$ cat src/rtl/ofdm_pkg.sv
// Shared OFDM constants: subcarrier count, sample width and allocation codes.
// Also holds the downstream bus-cycle state type used by data_extract.
package ofdm_pkg;

  localparam int NSC = 200;
  localparam int DW  = 32;

  localparam logic [1:0] ALLOC_NULL    = 2'b00;
  localparam logic [1:0] ALLOC_PILOT_P = 2'b01;
  localparam logic [1:0] ALLOC_PILOT_N = 2'b10;
  localparam logic [1:0] ALLOC_DATA    = 2'b11;

  typedef enum logic {
    BUS_IDLE   = 1'b0,
    BUS_ACTIVE = 1'b1
  } bus_state_t;

  function automatic logic is_data_code(input logic [1:0] code);
    logic res;
    res = 1'b0;
    case (code)
      ALLOC_DATA:                              res = 1'b1;
      ALLOC_PILOT_P, ALLOC_PILOT_N, ALLOC_NULL: res = 1'b0;
      default:                                 res = 1'b0;
    endcase
    return res;
  endfunction

endpackage

$ cat src/rtl/wb_skid_fifo.sv
// Small register FIFO between the classifier and the downstream bus.
// Head is visible on dout while not empty; push and pop may coincide.
module wb_skid_fifo import ofdm_pkg::*; #(
  parameter int DW    = 32,
  parameter int DEPTH = 2,
  parameter int AW    = (DEPTH > 1) ? $clog2(DEPTH) : 1,
  parameter int CW    = $clog2(DEPTH + 1)
) (
  input  logic          clk,
  input  logic          rst,
  input  logic          push,
  input  logic          pop,
  input  logic [DW-1:0] din,
  output logic [DW-1:0] dout,
  output logic          full,
  output logic          empty,
  output logic [CW-1:0] count
);

  logic [DW-1:0] mem_reg [DEPTH];
  logic [AW-1:0] wr_ptr_reg;
  logic [AW-1:0] rd_ptr_reg;
  logic [CW-1:0] count_reg;
  logic          do_push;
  logic          do_pop;

  assign full    = (count_reg == CW'(DEPTH));
  assign empty   = (count_reg == '0);
  assign count   = count_reg;
  assign do_push = push & ~full;
  assign do_pop  = pop & ~empty;
  assign dout    = mem_reg[rd_ptr_reg];

  // Storage is cleared on reset so the head reads as zero until first push.
  always_ff @(posedge clk) begin
    if (rst) begin
      wr_ptr_reg <= '0;
      rd_ptr_reg <= '0;
      count_reg  <= '0;
      for (int i = 0; i < DEPTH; i++) begin
        mem_reg[i] <= '0;
      end
    end else begin
      if (do_push) begin
        mem_reg[wr_ptr_reg] <= din;
        wr_ptr_reg <= (wr_ptr_reg == AW'(DEPTH - 1)) ? '0 : wr_ptr_reg + 1'b1;
      end
      if (do_pop) begin
        rd_ptr_reg <= (rd_ptr_reg == AW'(DEPTH - 1)) ? '0 : rd_ptr_reg + 1'b1;
      end
      case ({do_push, do_pop})
        2'b10:   count_reg <= count_reg + 1'b1;
        2'b01:   count_reg <= count_reg - 1'b1;
        default: count_reg <= count_reg;
      endcase
    end
  end

endmodule

$ cat src/rtl/data_extract.sv
// Drops pilot/null subcarriers from the phase-tracked stream and forwards data
// subcarriers through a 2-entry FIFO onto the downstream bus.
module data_extract import ofdm_pkg::*; #(
  parameter int NSC = ofdm_pkg::NSC,
  parameter int DW  = ofdm_pkg::DW
) (
  input  logic             CLK_I,
  input  logic             RST_I,
  input  logic [DW-1:0]    DAT_I,
  input  logic             CYC_I,
  input  logic             STB_I,
  input  logic             WE_I,
  output logic             ACK_O,
  output logic [DW-1:0]    DAT_O,
  output logic             CYC_O,
  output logic             STB_O,
  output logic             WE_O,
  input  logic             ACK_I,
  input  logic [2*NSC-1:0] ALLOC_VEC,
  output logic             VEC_LD
);

  localparam int KW = (NSC > 1) ? $clog2(NSC) : 1;
  localparam int KN = 2 ** KW;

  logic [KW-1:0]    k_reg;
  logic [KW-1:0]    k_next;
  logic [2*NSC-1:0] vec_reg;
  logic [2*NSC-1:0] cur_vec;
  logic [KN-1:0]    data_map;
  logic             wr_req;
  logic             in_xfer;
  logic             sym_start;
  logic             push;
  logic             pop;
  logic             fifo_full;
  logic             fifo_empty;
  logic [1:0]       fifo_count;
  bus_state_t       state_reg;
  bus_state_t       state_next;

  // Index 0 is classified with the incoming vector, later indices with the latched one.
  assign cur_vec = (k_reg == '0) ? ALLOC_VEC : vec_reg;

  for (genvar gi = 0; gi < KN; gi++) begin : g_map
    if (gi < NSC) begin : g_used
      assign data_map[gi] = is_data_code(cur_vec[2*gi +: 2]);
    end else begin : g_pad
      assign data_map[gi] = 1'b0;
    end
  end

  // Acceptance depends only on FIFO occupancy, never on ACK_I.
  assign wr_req    = CYC_I & STB_I & WE_I;
  assign in_xfer   = wr_req & ~fifo_full & ~RST_I;
  assign sym_start = in_xfer & (k_reg == '0);
  assign push      = in_xfer & data_map[k_reg];
  assign pop       = STB_O & ACK_I;

  always_comb begin
    k_next = k_reg;
    if (!CYC_I) begin
      k_next = '0;
    end else if (in_xfer) begin
      k_next = (k_reg == KW'(NSC - 1)) ? '0 : k_reg + 1'b1;
    end
  end

  always_ff @(posedge CLK_I) begin
    if (RST_I) begin
      k_reg   <= '0;
      vec_reg <= '0;
    end else begin
      k_reg <= k_next;
      if (sym_start) begin
        vec_reg <= ALLOC_VEC;
      end
    end
  end

  wb_skid_fifo #(
    .DW    (DW),
    .DEPTH (2)
  ) u_fifo (
    .clk   (CLK_I),
    .rst   (RST_I),
    .push  (push),
    .pop   (pop),
    .din   (DAT_I),
    .dout  (DAT_O),
    .full  (fifo_full),
    .empty (fifo_empty),
    .count (fifo_count)
  );

  always_ff @(posedge CLK_I) begin
    if (RST_I) begin
      state_reg <= BUS_IDLE;
    end else begin
      state_reg <= state_next;
    end
  end

  // The cycle opens with the first push so CYC_O rises together with STB_O.
  always_comb begin
    state_next = state_reg;
    case (state_reg)
      BUS_IDLE:   if (push) state_next = BUS_ACTIVE;
      BUS_ACTIVE: if (!CYC_I && (fifo_count == '0)) state_next = BUS_IDLE;
      default:    state_next = BUS_IDLE;
    endcase
  end

  always_comb begin
    CYC_O  = (state_reg == BUS_ACTIVE);
    STB_O  = ~fifo_empty;
    WE_O   = ~fifo_empty;
    ACK_O  = in_xfer;
    VEC_LD = sym_start;
  end

endmodule

$ cat config.mk
export PLATFORM = ihp-sg13g2
export DESIGN_NAME = data_extract
export DESIGN_NICKNAME = d
export VERILOG_FILES = /design/src/rtl/ofdm_pkg.sv /design/src/rtl/wb_skid_fifo.sv /design/src/rtl/data_extract.sv
export SDC_FILE = /design/constraint.sdc
export NUM_CORES = 1
export LEC_CHECK = 0
export ABC_AREA = 1
export BUFFER_PORTS_ARGS = -buffer_cell sg13g2_buf_1
export CORE_MARGIN = 20
export CORE_UTILIZATION = 40
export DETAILED_ROUTE_END_ITERATION = 12
export SLEW_MARGIN = 20
export SYNTH_ARGS = -nofsm -noshare
export SYNTH_HDL_FRONTEND = slang
export SYNTH_HIERARCHICAL = 1
export SYNTH_SLANG_ARGS = --single-unit
$ cat constraint.sdc
create_clock -name CLK_I -period 2.6 [get_ports CLK_I]
set_input_delay 0.39 -clock CLK_I [delete_from_list [all_inputs] [get_ports CLK_I]]
set_output_delay 0.39 -clock CLK_I [all_outputs]
set_load 0.02 [all_outputs]
=== Yosys cells after proc, flatten, opt, wreduce, memory -nomap -nowiden ===
Memory sizes are Yosys's and may differ from the RTL's. A register that Yosys moved wholly into a read port is not among the register bits.
Index checks and enable logic that the tools add are counted.

* Memory bits (writable): 64
* Bits in registers: 413
* Memories kept: 1
* Word-level logic and storage cells: 1258

{| class="wikitable"
|+ Memory list
! name !! words !! bits a word !! rd ports !! clocked after Yosys merged registers in !! wr ports !! line !! text
|-
| u_fifo.mem_reg || 2 || 32 || 1 || 1 || 2 || wb_skid_fifo.sv:20 || <nowiki>logic [DW-1:0] mem_reg [DEPTH];</nowiki>
|}

* Mux-type cells: 220
* Order comparisons: 1
* Equality and inequality tests: 604
* Bitwise operators: 14
* Add/sub/neg operators: 5
* Reduce and logical (&&, ||, !) cells: 407

{| class="wikitable"
|+ Operators by type and width
! kind !! number
|-
| 2-bit equality test (second input constant) || 402
|-
| 3-bit OR reduction || 200
|-
| 2-bit by 1-bit equality test with 1-bit output (second input constant) || 201
|-
| 2-bit logical NOT || 201
|-
| 1-bit case mux with 2 select lines || 201
|-
| 400-bit 2-to-1 mux || 1
|-
| 32-bit 2-to-1 mux || 1
|-
| 32-bit OR reduction || 1
|-
| 1-bit 2-to-1 mux || 14
|-
| 1-bit AND || 9
|-
| 8-bit by 9-bit less-than comparator with 1-bit output (second input constant) || 1
|-
| 8-bit by 1-bit adder with 8-bit output (second input constant) || 1
|-
| 1-bit binary-select mux with 8-bit select || 1
|-
| 8-bit equality test (second input constant) || 1
|-
| 8-bit logical NOT || 1
|-
| 8-bit 2-to-1 mux || 1
|-
| 1-bit inverter || 5
|-
| 2-bit case mux with 2 select lines || 1
|-
| 1-bit adder (second input constant) || 2
|-
| 2-bit by 1-bit adder with 2-bit output (second input constant) || 1
|-
| 2-bit nonzero test || 1
|-
| 2-bit OR reduction || 1
|-
| 2-bit by 1-bit subtractor with 2-bit output (second input constant) || 1
|-
| 1-bit logical AND || 1
|-
| 1-bit logical NOT || 1
|}

=== Longest topological paths before layout ===
Gate-level depths: netlist of the first run.

* Depth after elaboration: 14
* Depth in mapped cells: 31
* Mapped depth without buffers: 25

=== Modules after synthesis ===
The synthesis of the first run kept the hierarchy.

{| class="wikitable"
|+ Modules (own cells, without submodules)
! module !! sequential area each (µm²) !! instances !! area each (µm²) !! cells each
|-
| data_extract || 20036.4 || 1 || 39958.0 || 2723
|-
| wb_skid_fifo || 3380.2 || 1 || 6143.6 || 354
|}

=== Worst setup path after synthesis of the first run ===
No wires, ideal clock.

* Path kind: flip-flop to flip-flop
* Start point: reg k_reg[3]
* End point: mem u_fifo.mem_reg[1][27]
* Stages on the path, launching flop included: 28
* Required time: 2480 ps
* Setup slack: 482 ps
* Buffers on the path: 7
* Setup time: 120 ps
* Arrival: 1997 ps
* Path through: dfrbpq_1 buf_8 nor2_2 buf_4 nand2_2 nor2_2 buf_8 buf_16 buf_16 nand3_1 a21oi_2 nor3_2 nor2_2 nand2_2 nand2_2 nand2_2 nand2_2 nand2_2 nand2_2 nand3_1 inv_1 inv_1 a21oi_2 buf_4 nand2_2 buf_2 nand3_1 nand2_1

{| class="wikitable"
|+ RTL lines
! what !! line !! text
|-
| start, declared || data_extract.sv:26 || <nowiki>logic [KW-1:0] k_reg;</nowiki>
|-
| start signal, assigned || data_extract.sv:74 || <nowiki>k_reg <= k_next;</nowiki>
|-
| end, declared || wb_skid_fifo.sv:20 ||
|}

==> results.yml, run 1 <==
setup_path:
  critical_path_arrival_ns: 2.67
  crit_path_max_incr_delay_ns: 0.20
  regToRegStartpoint: "k_reg[5]$_SDFFE_PP0P_"
  critPathSlowestCell: "sg13g2_dfrbpq_2"
  worst_r2r_endpoint: "u_fifo/mem_reg[0][24]$_SDFFCE_PN0P_"
  critical_path.most_common_cell: "sg13g2_nand2_2"
  ff2ff_setup_slack_ns: 0.15
  worstPathMaxFanout: 8
  startpoint_type: "flip-flop"
  cp.required_ns: 2.82
  end_kind: "flip-flop"
  r2r_cells: 27
  timing.setup.critical_path_class: "flip-flop to flip-flop"
cells_and_area:
  layout_common_cells: "sg13g2_buf_1, sg13g2_a21oi_1, sg13g2_tiehi"
  mostFrequentLayoutCell: "sg13g2_buf_1"
  layout-area-overhead-vs-synth_pct: 25.13
  final_core_util_pct: 50.60
  post_route_cells_drive_above_1_share_pct: 7.616
  finalNonFillerCells: 4307
  n_antenna_cell: 0
  nets: 4742
  layout.cell_area.non_filler_mm2: 0.05769
  flip_flop_count_of_the_largest_register_after_layout: 400
power:
  power_density_mw_per_mm2: 312.9
  swShare_pct: 16.49
  vdd_ir_drop_max_mv: 9.086
  internal-power_w: 0.01507
  power.switching_w: 0.002977
  total_leakage_power_nw: 3786
  finalPower_w: 0.01805
  power_frac_comb_pct: 4.9
  share_clk_of_total_power_pct: 38.0
  seqPwrFrac_pct: 57.1
clock_tree:
  clk_pin_slew_ns: 0.03
  worst_skew_pair.late_latency_ns: 0.34
  cts_tree: "built"
  ctsRootBufferMaster: "sg13g2_buf_16"
  number_of_buffers_on_the_longest_clock_path: 3
  clock_sinks: 478
  cts.htree.levels: 4
  cts_buffers: 77
timing:
  max_clock_freq_mhz: 408.3
  finalMaxSlewViolations: 0
  worst_pin_slew_ns: 0.4147
  unrepaired_setup_endpoints_after_global_routing: "true"
  fanout_violations: 1
  final.setup.tns_ns: 0
  setup_viol: 0
  finalCriticalPeriod_ns: 2.449
  max_slew_margin_pct: 83.46
  hold_violations: 0
  final_min_period_over_clock_period_pct: 94.20
  fin_worst_skew_ns: 0.01989
run:
  max-cap-violations: 0
place:
  dpl.cell_count: 4216
  dp.final_hpwl_um: 95240
  gp_routability_congestion: 0.5599
  place.port_buffers: 474
  post_dp_cell_area_mm2: 0.05352
synth:
  ys_top_cells_by_area: "sg13g2_dfrbpq_1, sg13g2_a21oi_1, sg13g2_o21ai_1"
  avg_synthesized_cell_area_um2: 14.98
  syn-instance-count: 3077
  synth.largest_area_cell: "sg13g2_dfrbpq_1"
  post_synth_instance_area_mm2: 0.04610
  seq_area_frac_synth_pct: 50.79
  synth_cell_types: 34
  post-synth-top-area-fraction_pct: 50.79
  yosys_register_bits: 478
  synth_warnings: 4
die:
  placement_rows: 89
  die_h_um: 379.5
  io_pins: 475
  core_region_area_mm2: 0.1140
  die_x_extent_um: 379.5
  design.die.area_mm2: 0.1440
  initial_utilization_pct: 40.44
  tap-cell-count: 0
hold_path:
  min_path_cells: 3
  hp-class: "primary input to flip-flop"
  timing.hold.worst.start: "ALLOC_VEC[42]"
  worstHoldEndpoint: "vec_reg[42]$_SDFFE_PP0P_"
run_status:
  failed_checks: "max-fanout violations"
  run_status: "finished with violations"
global_route:
  grt_pass1_vias: 23960
  groute.usage.overall_pct: 10.43
  maximum_number_of_pins_on_one_net_before_global_route_repair: 17
  grt_overflow_total: 0
  grt_pass1_wl_um: 171900
  antenna_found_initial: 0
route:
  initial_drt_markers: 1291
  post_drt_via_cell_ratio: 5.431
  drt_wl_total_um: 117800
  route.detailed.drc: 0
  drt-pass1-iter-count: 5
  wire_length_per_cell_um: 27.36
  total_via_count_in_the_routed_design: 23390
  route.antenna.remaining_nets: 0
-- cell families (layout without fill, tap and decap cells) --
logic type	count (synthesis)	after routing	share of synthesized area, %
other	2	478	0.03149
multiplexers	32	32	1.259
buffers and inverters	704	1458	12.37
AO/OA/AOI/OAI	991	991	19.87
flip-flops	478	478	50.79
AND/OR/NAND/NOR	868	868	15.61
XOR/XNOR	2	2	0.06297
-- synth_stat cells, drive strengths merged --
cell    number
nand4       36
nor2b       17
xor2         1
nand2      445
a21oi      522
o21ai      445
nand3b       2
inv        476
and3         2
nand2b      35
dfrbpq     478
buf        228
and2         1
tiehi        2
nor4         2
a22oi       14
mux2        32
nand3      177
xnor2        1
nor2       123
a21o        10
nor3        28
-- metrics by stage --
stage	setup slack, ns	hold slack [ns]
floorplan	0.4823	0.2661
global placement	-0.02978	0.2747
detailed placement	-0.08799	0.2782
CTS	0.007838	0.1174
global route	-0.02534	0.09739
finish	0.1509	0.2103
-- final cells by class --
cell class,instances,area (um^2)
Clock buffer,81,3674
Clock inverter,1,7.258
Fill cell,6725,56320
Inverter,476,2635
Multi-Input combinational cell,1893,17060
Sequential cell,478,23430
Tie cell,478,3469
Timing Repair Buffer,900,7415
-- critical path, delay by kind of cell, from the launching register on --
family / cells / cell delay (ns)
buffers and inverters: 8 / 0.76
AO/OA/AOI/OAI: 2 / 0.13
AND/OR/NAND/NOR: 17 / 1.20
flip-flops: 1 / 0.20
-- power groups by stage --
| stage | Sequential, W | Combinational [W] | Clock, W |
|---|---|---|---|
| global placement | 0.0104 | 0.000849 | 0 |
| global route | 0.0103 | 0.000998 | 0.00721 |
| detailed placement | 0.0104 | 0.000855 | 0 |
| CTS | 0.0103 | 0.000863 | 0.00694 |
| floorplan | 0.0104 | 0.000486 | 0 |
| finish | 0.0103 | 0.000881 | 0.00687 |
-- worst max-delay path by stage --
stage / cells past startpoint / endpoint / slack, ns / start
2_1_floorplan: 27 / u_fifo/mem_reg[1][27]$_SDFFCE_PN0P_ / 0.48 / k_reg[3]$_SDFFE_PP0P_
3_3_place_gp: 24 / u_fifo/mem_reg[0][15]$_SDFFCE_PN0P_ / -0.03 / k_reg[0]$_SDFFE_PP0P_
3_5_place_dp: 24 / u_fifo/mem_reg[0][4]$_SDFFCE_PN0P_ / -0.09 / k_reg[0]$_SDFFE_PP0P_
4_1_cts: 27 / u_fifo/mem_reg[0][11]$_SDFFCE_PN0P_ / 0.008 / k_reg[5]$_SDFFE_PP0P_
5_1_grt: 29 / u_fifo/mem_reg[0][24]$_SDFFCE_PN0P_ / -0.03 / k_reg[5]$_SDFFE_PP0P_
6_report: 27 / u_fifo/mem_reg[0][24]$_SDFFCE_PN0P_ / 0.15 / k_reg[5]$_SDFFE_PP0P_
-- layer usage --
metal | wire [um] | track usage [%]
Metal4 | 3815 | 0.1610
Metal3 | 52490 | 16.88
Metal2 | 61500 | 25.50
Metal5 | 34 | 0
-- timing repair --
| item | in CTS | in global routing |
|---|---|---|
| hold buffers | 0 | 0 |
| resized for setup | 21 | 63 |
| setup endpoints to repair | 63 | 65 |
| pin swaps | 6 | 13 |
| setup buffers | 5 | 4 |
Power figures use the tool's default switching activity.
==> run 2: changes to the inputs <==
==> constraint.sdc (replaced) <==
create_clock -name CLK_I -period 2 [get_ports CLK_I]
set_input_delay 0.3 -clock CLK_I [delete_from_list [all_inputs] [get_ports CLK_I]]
set_output_delay 0.3 -clock CLK_I [all_outputs]
set_load 0.02 [all_outputs]
==> run 2 against run 1 <==
Against the previous run: the flow finishes with violations (max-fanout violations, negative setup slack); routed wire length rose by 0.78%; clock skew grew 0.0044 ns; clock power is 29% higher; critical path depth rose by 2.
==> results.yml, run 2 (synthesis results as in run 1) <==
run_status:
  failed_checks: "max-fanout violations, negative setup slack"
  run_status: "finished with violations"
die:
  core_region_area_mm2: 0.1140
  placement_rows: 89
  design.die.area_mm2: 0.1440
  die_h_um: 379.5
  die_x_extent_um: 379.5
  io_pins: 475
  tap-cell-count: 0
  initial_utilization_pct: 40.44
clock_tree:
  cts_buffers: 77
  worst_skew_pair.late_latency_ns: 0.35
  ctsRootBufferMaster: "sg13g2_buf_16"
  cts_tree: "built"
  number_of_buffers_on_the_longest_clock_path: 3
  cts.htree.levels: 4
  clk_pin_slew_ns: 0.03
  clock_sinks: 478
power:
  vdd_ir_drop_max_mv: 15.38
  total_leakage_power_nw: 3638
  power_density_mw_per_mm2: 385.9
  finalPower_w: 0.02356
timing:
  final_min_period_over_clock_period_pct: 120.1
  finalMaxSlewViolations: 0
  worst_pin_slew_ns: 0.3406
  fin_worst_skew_ns: 0.02424
  hold_violations: 0
  max_clock_freq_mhz: 416.3
  max_slew_margin_pct: 86.41
  finalCriticalPeriod_ns: 2.402
  final.setup.tns_ns: -24.00
  unrepaired_setup_endpoints_after_global_routing: "true"
  fanout_violations: 1
  final_setup_slack_of_the_worst_path_ns: -0.4019
  hold_slack_ns: 0.1160
  setup_viol: 68
setup_path:
  critPathSlowestCell: "sg13g2_dfrbpq_2"
  end_kind: "flip-flop"
  startpoint_type: "flip-flop"
  cpLargestDelayFamily: "buffers and inverters"
  worstPathMaxFanout: 7
  path_buf_inv: 13
  crit_path_max_incr_delay_ns: 0.19
  timing.setup.critical_path_class: "flip-flop to flip-flop"
  critical_path_arrival_ns: 2.63
  cp.required_ns: 2.23
  critical_path.most_common_cell: "sg13g2_buf_1"
hold_path:
  hp-class: "primary input to flip-flop"
cells_and_area:
  n_antenna_cell: 0
  post_route_cells_drive_above_1_share_pct: 9.089
  layout.area.seq_mm2: 0.02342
  layout.cell_area.non_filler_mm2: 0.06104
  flip_flop_count_of_the_largest_register_after_layout: 400
  nets: 4979
  layout_fillers: 6565
  area_taken_by_multi_input_logic_gates_mm2: 0.01712
  layout_common_cells: "sg13g2_buf_1, sg13g2_a21oi_1, sg13g2_tiehi"
  mostFrequentLayoutCell: "sg13g2_buf_1"
  layout-area-overhead-vs-synth_pct: 32.41
route:
  post_drt_via_cell_ratio: 5.283
  route.detailed.drc: 0
  initial_drt_markers: 1161
  total_via_count_in_the_routed_design: 24010
  wire_length_per_cell_um: 26.13
  route.antenna.remaining_nets: 0
  drt-pass1-iter-count: 4
  drt_wl_total_um: 118800
global_route:
  grt_pass1_wl_um: 174300
  antenna_found_initial: 0
  grt_pass1_vias: 24360
  grt_overflow_total: 0
  groute.usage.overall_pct: 10.53
  maximum_number_of_pins_on_one_net_before_global_route_repair: 17
place:
  dp.final_hpwl_um: 96880
  gp_routability_congestion: 0.5746
  place.port_buffers: 474
  post_dp_cell_area_mm2: 0.05587
  pre_cts_slack_ns: -0.5121
run:
  max-cap-violations: 0
-- run 2: power by group --
| part | total, W | switching (W) | internal [W] |
|---|---|---|---|
| Clock | 0.00889 | 0.00300 | 0.00588 |
| Sequential | 0.0134 | 0.0000890 | 0.0133 |
| Combinational | 0.00127 | 0.000767 | 0.000505 |
-- run 2: final cells by class --
cell class | count | share of cell area, %
sequential | 478 | 38.37
multi-input combinational | 1893 | 28.04
timing repair buffer | 1137 | 17.56
clock buffer | 81 | 6.019
tie | 478 | 5.683
inverter | 476 | 4.310
clock inverter | 1 | 0.01189
-- run 2: worst min-delay path: stages --
cell,delay [ns]
sg13g2_buf_1,0.05
sg13g2_inv_1,0.03
sg13g2_a21oi_1,0.05
-- run 2: per-stage QoR --
| step | utilization (%) | cells |
|---|---|---|
| 5_1_grt | 53.54 | 4544 |
| 3_3_place_gp | 48.98 | 4379 |
| 2_1_floorplan | - | 3553 |
| 3_5_place_dp | 49.01 | 4384 |
| 6_report | 53.54 | 4544 |
| 4_1_cts | 52.68 | 4489 |
-- run 2: routing by layer --
metal / part of all wire, % / vias to the layer above / global-route usage, % / wire [um]
Metal1: - / 12880 / - / -
Metal2: 53 / 10670 / 25.79 / 62620
Metal3: 44 / 449 / 16.99 / 52620
Metal4: 2.9 / 4 / 0.1727 / 3417
Metal5: 0.083 / - / 0.03076 / 99
-- run 2: repair_timing --
| action | CTS | global route |
|---|---|---|
| setup endpoints to repair | 69 | 69 |
| pin swaps | 8 | 13 |
| resized for setup | 46 | 36 |
| setup buffers | 24 | 28 |
| endpoints found under the hold margin | 0 | 28 |
| hold buffers | 0 | 28 |
| gates cloned | 0 | 0 |
-- run 2: path summary, 6_finish.rpt --
kind,slack [ns],endpoint,cells past startpoint,from
setup / recovery,-0.40,CYC_O$_SDFF_PP0_,29,k_reg[4]$_SDFFE_PP0P_
hold / removal,0.12,vec_reg[43]$_SDFFE_PP0P_,3,ALLOC_VEC[43]
setup reg to reg,-0.40,CYC_O$_SDFF_PP0_,29,k_reg[4]$_SDFFE_PP0P_
hold reg to reg,0.28,vec_reg[257]$_SDFFE_PP0P_,2,vec_reg[257]$_SDFFE_PP0P_
